<file path="config.mk">
export PLATFORM = asap7
export DESIGN_NAME = pwm_l1
export DESIGN_NICKNAME = d
export VERILOG_FILES = /design/src/rtl/pwm_l1_pkg.sv /design/src/rtl/pwm_l1_deadtime.sv /design/src/rtl/pwm_l1.sv
export SDC_FILE = /design/constraint.sdc
export NUM_CORES = 1
export LEC_CHECK = 0
export BUFFER_PORTS_ARGS = -buffer_cell BUFx4_ASAP7_75t_R
export CORE_UTILIZATION = 60
export CORNER = TC
export CTS_BUF_LIST = BUFx16f_ASAP7_75t_R
export DETAILED_ROUTE_END_ITERATION = 7
export GPL_ROUTABILITY_DRIVEN = 0
export PLACE_DENSITY = 0.79
export SYNTH_ARGS = -nofsm -noshare
export SYNTH_HDL_FRONTEND = slang
export SYNTH_SLANG_ARGS = --single-unit
</file>
<file path="constraint.sdc">
# times in ps, capacitances in fF
create_clock -name aclk -period 1510 [get_ports aclk]
set_input_delay 151 -clock aclk [delete_from_list [all_inputs] [get_ports aclk]]
set_output_delay 151 -clock aclk [all_outputs]
set_load 3 [all_outputs]
</file>
<file path="src/rtl/pwm_l1_pkg.sv">
// ============================================================================
// Module : pwm_l1_pkg
// Brief  : Shared constants, counter type and duty->compare scaling for pwm_l1.
// Rev    : 1.0  initial release
// ============================================================================
`default_nettype none

package pwm_l1_pkg;

  localparam int DEF_DATA_WIDTH         = 32;
  localparam int DEF_DATA_WIDTH_DECIMAL = 24;
  localparam int DEF_CNT_WIDTH          = 16;
  localparam int DEF_DT_WIDTH           = 8;

  localparam logic [31:0] ONE_Q = 32'd1 << DEF_DATA_WIDTH_DECIMAL;

  typedef logic [DEF_CNT_WIDTH-1:0] cnt_t;

  // Widths are fixed at the widest supported size; callers extend in and truncate out.
  function automatic logic [31:0] duty_to_cmp(
    input logic signed [63:0] duty,
    input logic        [31:0] period,
    input int                 frac
  );
    logic [63:0] one;
    logic [63:0] clamped;
    logic [95:0] prod;
    one = 64'd1 << frac;
    if (duty[63])
      clamped = '0;
    else if ($unsigned(duty) >= one)
      clamped = one;
    else
      clamped = $unsigned(duty);
    prod = {32'd0, clamped} * {64'd0, period};
    return 32'(prod >> frac);
  endfunction

endpackage

`default_nettype wire

</file>
<file path="src/rtl/pwm_l1_deadtime.sv">
// ============================================================================
// Module : pwm_l1_deadtime
// Brief  : Rising-edge delay with short-pulse suppression for one gate.
//          Only built when PWM_L1_DEADTIME_EN is defined.
// Rev    : 1.0  initial release
// ============================================================================
`default_nettype none

`ifdef PWM_L1_DEADTIME_EN
module pwm_l1_deadtime
  import pwm_l1_pkg::*;
#(
  parameter int DT_WIDTH = DEF_DT_WIDTH
) (
  input  logic                aclk,
  input  logic                reset,
  input  logic                i_in,
  input  logic [DT_WIDTH-1:0] i_dt,
  output logic                o_out
);

  logic [DT_WIDTH-1:0] r_run;

  // r_run counts completed high cycles of the raw gate, saturating.
  always_ff @(posedge aclk or posedge reset) begin
    if (reset)
      r_run <= '0;
    else if (!i_in)
      r_run <= '0;
    else if (r_run != {DT_WIDTH{1'b1}})
      r_run <= r_run + DT_WIDTH'(1);
  end

  assign o_out = i_in && (r_run >= i_dt);

endmodule
`endif

`default_nettype wire

</file>
<file path="src/rtl/pwm_l1.sv">
// ============================================================================
// Module : pwm_l1
// Brief  : Level 1 PWM modulator with shadowed duty/period and sync strobe.
//          Optional dead-time insertion via macro PWM_L1_DEADTIME_EN.
// Rev    : 1.0  initial release
// ============================================================================
`default_nettype none

module pwm_l1
  import pwm_l1_pkg::*;
#(
  parameter int DATA_WIDTH         = DEF_DATA_WIDTH,
  parameter int DATA_WIDTH_DECIMAL = DEF_DATA_WIDTH_DECIMAL,
  parameter int CNT_WIDTH          = DEF_CNT_WIDTH,
  parameter int DT_WIDTH           = DEF_DT_WIDTH
) (
  input  logic                         aclk,
  input  logic                         reset,
  input  logic                         en,
  input  logic signed [DATA_WIDTH-1:0] duty,
  input  logic        [CNT_WIDTH-1:0]  period,
`ifdef PWM_L1_DEADTIME_EN
  input  logic        [DT_WIDTH-1:0]   dead_time,
`endif
  output logic                         pwm_h,
  output logic                         pwm_l,
  output logic                         sync
);

  logic [CNT_WIDTH-1:0] r_cnt;
  logic [CNT_WIDTH-1:0] r_period_sh;
  logic [CNT_WIDTH-1:0] r_cmp_sh;
  logic                 r_en_d;
  logic                 r_h_raw;
  logic                 r_l_raw;
  logic                 r_sync;

  logic [CNT_WIDTH-1:0] w_cmp;
  logic                 w_active;
  logic                 w_wrap;
  logic                 w_load;
  logic                 w_h_next;

  assign w_cmp    = CNT_WIDTH'(duty_to_cmp(64'(duty), 32'(period), DATA_WIDTH_DECIMAL));
  assign w_active = en && (r_period_sh >= CNT_WIDTH'(2));
  assign w_wrap   = (r_cnt == r_period_sh - CNT_WIDTH'(1));
  // Inactive cycles keep loading so a valid period is picked up immediately.
  assign w_load   = !w_active || w_wrap || (en && !r_en_d);
  assign w_h_next = (r_cnt < r_cmp_sh);

  always_ff @(posedge aclk or posedge reset) begin
    if (reset) begin
      r_cnt       <= '0;
      r_period_sh <= '0;
      r_cmp_sh    <= '0;
      r_en_d      <= 1'b0;
      r_h_raw     <= 1'b0;
      r_l_raw     <= 1'b0;
      r_sync      <= 1'b0;
    end else begin
      r_en_d <= en;
      if (w_load) begin
        r_period_sh <= period;
        r_cmp_sh    <= w_cmp;
      end
      if (!w_active || w_wrap)
        r_cnt <= '0;
      else
        r_cnt <= r_cnt + CNT_WIDTH'(1);
      r_sync  <= w_active && (r_cnt == '0);
      r_h_raw <= w_active && w_h_next;
      r_l_raw <= w_active && !w_h_next;
    end
  end

  assign sync = r_sync;

`ifdef PWM_L1_DEADTIME_EN
  logic [DT_WIDTH-1:0] r_dt_sh;

  always_ff @(posedge aclk or posedge reset) begin
    if (reset)
      r_dt_sh <= '0;
    else if (w_load)
      r_dt_sh <= dead_time;
  end

  // Raw gates are complementary, so the delayed pair can never overlap.
  pwm_l1_deadtime #(.DT_WIDTH(DT_WIDTH)) u_dt_h (
    .aclk  (aclk),
    .reset (reset),
    .i_in  (r_h_raw),
    .i_dt  (r_dt_sh),
    .o_out (pwm_h)
  );

  pwm_l1_deadtime #(.DT_WIDTH(DT_WIDTH)) u_dt_l (
    .aclk  (aclk),
    .reset (reset),
    .i_in  (r_l_raw),
    .i_dt  (r_dt_sh),
    .o_out (pwm_l)
  );
`else
  assign pwm_h = r_h_raw;
  assign pwm_l = r_l_raw;
`endif

endmodule

`default_nettype wire

</file>
==> metrics.cfg, run 1 <==
[global_routing]
grt_use_total_pct = 13.1
grt_pass1_wl_mm = 9.70
grt_start_max_net_pins = 92
grt_pass1_vias = 19500
grt_overflow = 0

[power_and_ir_drop]
ir_worst_vdd_uv = 1110
comb_power_share_pct = 44.2
power.switching_w = 0.0000525
p_int_w = 0.0000777
switching_share_pct = 40.2
seqPwrFrac_pct = 26.3
clock_power_share_pct = 29.5
leakage_nw = 283
power.density_nw_per_um2 = 461

[critical_path]
path_common_cell = FAx1
crit_fanout = 91
critPathCaptureType = register
reg2reg_depth = 14
required_ps = 1544
cpPeakStageDelay_ps = 112
path_class = input pin to register
slowest_stage = FAx1
worstPathArrival_ps = 1316
startpoint_type = input pin

[cells_and_area]
fin_cells = 2549
diodes = 0
synthToLayoutAreaGrowth_pct = 0.476
nNetsFinal = 2707
layout-drive-gt1-share_pct = 33.8

[sta]
slew_headroom_pct = 26.4
fin_crit_sh_pct = 84.9
min_period_ps = 1281
fin_setup_tns_ps = 0
worst_slew_pin_slew_ps = 236
slew_viol_final = 0
finalSetupViolations = 0
fmax_mhz = 780
skew_ps = 3.96
rsz0062_at_grt = false
hold_violations = 0

[min_path]
hp-class = register to register
min_path_cells = 2

[clock_tree]
cts_tree = done
ctsResizeCount = 0
clk_pin_slew_ps = 12
cts-root-buf = BUFx16f
clk_latency_ps = 43
cts_hold_buf = 0
ctsHtreeMaxLevel = 2
cts_setup_buffers = 0
cts.sinks = 52
cts_buffer_depth = 2
cts_buffers = 5

[synth]
yosysSeqAreaShare_pct = 7.00
ys.flop_type = DFFASRHQNx1
synth_warnings = 1
syn-cell-area_um2 = 281
ys_types = 48
synth.ff_latch_count = 52
synth_top_area_share_pct = 19.2
yosys.area.top_type = FAx1
synthCells = 2452
post_synth.cell_area_avg_um2 = 0.115
synthArstFlopShare_pct = 100
yosys-top-cells-area = FAx1 (19%), XNOR2x2 (14%), AND3x1 (9.2%)

[run]
maxCapViolCount = 0

[detailed_routing]
ant_nets = 0
drt-total-wl_mm = 6.02
drc = 0
vias_per_cell = 7.97
dr.pass1.iters = 7
num_vias = 20300
drtIter0Drc = 604
drt-wirelength-per-cell_um = 2.36

[die]
fp.dieW_um = 23.7
initial_utilization_pct = 61.1
die_area_um2 = 560
core_area_um2 = 461
rows = 79
die_h_um = 23.7
num_io_pins = 54

[outcome]
status = finished, final reports clean

[placed_design]
dp.final_hpwl_mm = 4.67
dp_cells = 2542
numPortBuffers = 53

state kept, by name (all words and copies together), names as in the netlist:
signal,cells
r_cmp_sh,16
r_cnt,16
r_period_sh,16
pwm_h,1
pwm_l,1
r_en_d,1
sync,1
through the flow:
step,setup slack [ps],hold slack [ps],power [W],cell area (um^2),util (%)
floorplan,120,75.3,0.0000829,284,-
global route,193,82.3,0.000134,283,61.4
CTS,235,79.4,0.000130,283,61.4
global placement,214,79.5,0.0000910,281,61.0
detailed placement,194,79.5,0.0000918,281,61.0
finish,229,79.1,0.000131,283,61.4
cells in the mapped netlist, types with 24 or more instances:
library cell,instances
XNOR2x2,252
AND4x1,31
MAJx2,120
XOR2x2,81
FAx1,265
BUFx2,171
NAND2x1,132
DFFASRHQNx1,52
OR2x2,34
OR3x1,44
NOR2x1,57
AO21x1,78
AND3x1,297
OA211x2,24
AND2x2,148
OA21x2,40
OR4x1,27
INVx1,419
area by class of cell:
| class | instances | area, um^2 |
|---|---|---|
| clock buffer | 5 | 1.60 |
| clock inverter | 2 | 0.146 |
| timing repair buffer | 60 | 6.08 |
| fill | 2413 | 178 |
| tap | 158 | 4.61 |
| multi-input combinational | 1799 | 230 |
| inverter | 421 | 18.5 |
| tie | 52 | 2.27 |
| sequential | 52 | 19.7 |
metal layers:
layer / global-route usage (%) / share of wire [%] / wire [um] / vias to the layer above
M1: - / - / - / 7106
M2: 30.4 / 30 / 1810 / 11400
M3: 28.7 / 52 / 3140 / 1712
M4: 2.96 / 16 / 966 / 110
M5: 1.38 / 1.8 / 107 / 0
M6: 0 / 0 / 0 / 0
M7: 0 / 0 / 0 / -
cells in the final DEF, fill, tap and decap left out, types with 7 or more instances in the layout:
cell type,instances
OAI21x1,16
AO31x2,7
TIEHIx1,52
AO32x1,14
DFFASRHQNx1,52
NOR3x1,15
AND4x1,31
INVx1,418
NOR2x1,57
OR4x1,27
AND3x1,297
AOI21x1,17
NAND3x1,7
OA31x2,9
AND2x2,148
OR5x1,9
BUFx4,53
OA211x2,24
OA21x2,40
AOI22x1,7
OA22x2,9
NAND2x1,132
OR2x2,34
FAx1,265
XOR2x2,81
AND5x1,11
XNOR2x2,252
OR3x1,44
MAJx2,120
AO221x1,7
AO21x1,78
critical path: cells and delay by family:
family	cells	cell delay [ps]
xor+xnor	3	109
simple gates	9	413
compound gates	5	132
fa+ha+maj	5	322
buf+inv	6	133
worst paths after layout:
path,start,endpoint,slack (ps)
setup / recovery,duty[25],r_cmp_sh[13],229
hold / removal,r_cmp_sh[12],r_cmp_sh[12],79
setup reg to reg,r_period_sh[1],r_cmp_sh[13],875
hold reg to reg,r_cmp_sh[12],r_cmp_sh[12],79
max in group asynchronous,reset,r_cnt[2],1291
min in group asynchronous,reset,pwm_h,163
logic make-up (layout without fill, tap and decap cells):
kind of cell,count (synthesis),in the layout,share of synthesized area (%)
xor+xnor,341,341,19.5
buf+inv,600,488,11.3
compound gates,257,257,10.9
other cells,1,52,0.0155
flops,52,52,7.00
simple gates,816,816,26.5
fa+ha+maj,385,385,24.8
power by group through the flow:
stage	clock, W	sequential (W)	combinational [W]
2_1_floorplan	0	0.0000338	0.0000491
3_3_place_gp	0	0.0000346	0.0000564
3_5_place_dp	0	0.0000347	0.0000571
4_1_cts	0.0000387	0.0000342	0.0000572
5_1_grt	0.0000402	0.0000344	0.0000598
6_report	0.0000385	0.0000343	0.0000577
(Power assumes the default switching activity.)
==> run 2, diff against run 1 <==
--- a/config.mk
+++ b/config.mk
@@ -5,6 +5,7 @@
 export SDC_FILE = /design/constraint.sdc
 export NUM_CORES = 1
 export LEC_CHECK = 0
+export ABC_AREA = 1
 export BUFFER_PORTS_ARGS = -buffer_cell BUFx4_ASAP7_75t_R
 export CORE_UTILIZATION = 60
 export CORNER = TC
==> constraint.sdc (replaced) <==
# times in ps, capacitances in fF
create_clock -name aclk -period 1210 [get_ports aclk]
set_input_delay 121 -clock aclk [delete_from_list [all_inputs] [get_ports aclk]]
set_output_delay 121 -clock aclk [all_outputs]
set_load 3 [all_outputs]
==> run 2 against run 1 <==
  * Routed wire length rose by 12%
  * Utilization rose by 0.53 points
  * Die area rose by 6.0%
  * Total power rose by 23%
  * Clock power rose by 31%
  * Setup slack got worse by 160 ps
  * Synthesized cell count rose by 13%
  * Critical path type unchanged
  * Highest routed layer is now M6
==> metrics.cfg, run 2 <==
[outcome]
status = finished, final reports clean

[detailed_routing]
wl_m3_mm = 3.49  ; +11%
dr.pass1.iters = 4  ; -3
m2_length_mm = 2.03  ; +12%
drt-total-wl_mm = 6.74  ; +12%
vias_per_cell = 7.61  ; -4.6%
drc = 0  ; unchanged
dr_wl_m4_mm = 1.11  ; +15%
num_vias = 22400  ; +10%
ant_nets = 0  ; unchanged
drt-wirelength-per-cell_um = 2.29  ; -3.0%
drtIter0Drc = 568  ; -6.0%

[die]
die_area_um2 = 593  ; +6.0%
core_area_um2 = 494  ; +7.2%
die_h_um = 24.4  ; +2.9%
num_io_pins = 54  ; unchanged
initial_utilization_pct = 60.7  ; -0.38 points
fp.dieW_um = 24.4  ; +2.9%
rows = 82  ; +3.8%

[global_routing]
grt_use_total_pct = 14.0  ; +0.88 points
grt_overflow = 0  ; unchanged
grt_pass1_vias = 20900  ; +6.9%
grt_start_max_net_pins = 78  ; -15%
grt_pass1_wl_mm = 10.7  ; +9.9%

[sta]
finalSetupViolations = 0  ; unchanged
hold_violations = 0  ; unchanged
min_period_ps = 1139
fin_crit_sh_pct = 94.2
worst_slew_pin_slew_ps = 238  ; +2.41 ps
setup_slack_ps = 70.7  ; -158 ps
slew_viol_final = 0  ; unchanged
rsz0062_at_grt = false
fmax_mhz = 878
slew_headroom_pct = 25.6  ; -0.75 points
fin_setup_tns_ps = 0  ; unchanged
skew_ps = 4.46  ; +0.509 ps

[critical_path]
path_class = input pin to register
crit_fanout = 31  ; -66%
critPathCaptureType = register
startpoint_type = input pin
worstPathArrival_ps = 1162  ; -154 ps
r2r_slack_ps = 624  ; -251 ps
required_ps = 1233  ; -312 ps

[placed_design]
numPortBuffers = 53  ; unchanged
dp.final_hpwl_mm = 5.64  ; +21%
pre_cts_ws_ps = 39.0  ; -155 ps

[cells_and_area]
final_core_util_pct = 61.9  ; +0.53 points
synthToLayoutAreaGrowth_pct = 1.96
ff_latch_area_um2 = 19.7  ; unchanged
layout-drive-gt1-share_pct = 22.7  ; -11 points
nNetsFinal = 3092  ; +14%
final_common_cell = INVx1
diodes = 0  ; unchanged
multi_input_area_um2 = 243  ; +5.6%
fill_cells = 2636  ; +9.2%
top_regs = r_cmp_sh (16), r_cnt (16), r_period_sh (16)
mostFrequentLayoutCells = INVx1 (605), AND3x1 (266), FAx1 (265)

[clock_tree]
clk_latency_ps = 43  ; about the same
cts_buffer_depth = 2  ; unchanged
ctsHtreeMaxLevel = 2  ; unchanged
cts.sinks = 52  ; unchanged
cts_tree = done
ctsResizeCount = 0  ; unchanged
cts_buffers = 5  ; unchanged
cts-root-buf = BUFx16f
cts_hold_buf = 0  ; unchanged
cts_setup_buffers = 0  ; unchanged
clk_pin_slew_ps = 14  ; +2 ps

[power_and_ir_drop]
ir_worst_vdd_uv = 702  ; -37%
leakage_nw = 300  ; +5.8%
power.density_nw_per_um2 = 525  ; +14%

[synth]
synth-adder-area-share_pct = 20.1  ; -4.7 points
ys.flop_type = DFFASRHQNx1
netlist_top_cells_count = INVx1 (606), AND3x1 (266), FAx1 (265)
synth_xor_area_share_pct = 14.8  ; -4.7 points
synth.ff_latch_count = 52  ; unchanged
synthCells = 2779  ; +13%
yosysSeqAreaShare_pct = 6.57  ; -0.43 points
yosysMostFrequentCell = INVx1
yosys.area.top_type = FAx1
synth_warnings = 1  ; unchanged
ys_types = 46  ; -4.2%
synth_comb_area_leader = simple AND/OR/NAND/NOR gates
synthArstFlopShare_pct = 100  ; unchanged
synth_top_area_share_pct = 18.0  ; -1.2 points
post_synth.cell_area_avg_um2 = 0.108  ; -6.0%
syn-cell-area_um2 = 300  ; +6.5%
synth_compound_area_share_pct = 16.0  ; +5.1 points
yosys-top-cells-area = FAx1 (18%), XOR2x2 (12%), INVx1 (8.8%)
synth-simple-area-share_pct = 30.1  ; +3.6 points

[min_path]
hp-class = register to register

[run]
maxCapViolCount = 0  ; unchanged

==> run 2: cell types whose count changed after synthesis, moves of 96 or more <==
cell / delta
AOI21x1: +96
INVx1: +187
NOR2x1: +168
OAI21x1: +100
XNOR2x2: -198
XOR2x2: +135
==> run 2: cell type report <==
cell class                      instances  share of cell area (%)
Tap cell                              164                    1.56
Timing Repair Buffer                   71                    2.32
Inverter                              614                    8.84
Sequential cell                        52                    6.45
Tie cell                               52                   0.744
Clock inverter                          3                  0.0906
Multi-Input combinational cell       1980                    79.5
Clock buffer                            5                   0.525
==> run 2: logic make-up after synthesis <==
| group | after synthesis |
|---|---|
| and+or+nand+nor | 960 |
| buffers and inverters | 746 |
| AOI/OAI and AO/OA | 431 |
| adders and majority gates | 313 |
| xor gates and xnor gates | 276 |
| DFF | 52 |
| other | 1 |
==> run 2: stage by stage <==
step	hold slack, ps	cell area, um^2	power, W	std cells
after floorplan	72.2	302	0.0000971	2830
after global placement	74.9	304	0.000110	2933
after detailed placement	75.4	304	0.000110	2933
after CTS	75.3	306	0.000161	2941
after global routing	79.0	306	0.000166	2941
final	75.1	306	0.000161	2941
==> run 2: worst max-delay path: stages <==
cell,delay [ps]
BUFx4,27
NOR2x2,16
NAND2x2,39
NOR2x2,46
BUFx6f,43
AND2x4,44
NAND2x1,29
NOR2x1,32
INVx1,24
AO32x1,37
FAx1,98
FAx1,106
FAx1,62
INVx1,22
FAx1,46
INVx1,21
FAx1,84
XOR2x2,53
AND2x2,23
AND3x1,32
AO21x1,22
AO21x1,26
NAND2x1,14
NAND2x1,18
OA21x2,27
OAI21x1,11
NAND2x1,15
==> run 2: final timing paths <==
| kind | from | to | depth (start not counted) |
|---|---|---|---|
| min in group asynchronous | reset | r_cnt[5] | 2 |
| worst min-delay path | r_period_sh[6] | r_period_sh[6] | 2 |
| max in group asynchronous | reset | r_cmp_sh[14] | 2 |
| worst max register to register | r_period_sh[1] | r_cmp_sh[9] | 18 |
| worst max-delay path | duty[31] | r_cmp_sh[12] | 27 |
| worst min register to register | r_period_sh[6] | r_period_sh[6] | 2 |
==> run 2: where the power goes <==
group	internal (W)	switching (W)	leakage [nW]
Sequential	0.0000388	0.00000304	8.36
Combinational	0.0000243	0.0000437	289
Clock	0.0000300	0.0000205	2.89
==> run 2: layer usage <==
layer / part of all wire [%] / track usage, %
M7: 0 / 0
M4: 16 / 3.39
M5: 1.6 / 1.34
M2: 30 / 32.6
M3: 52 / 30.3
M6: 0.045 / 0
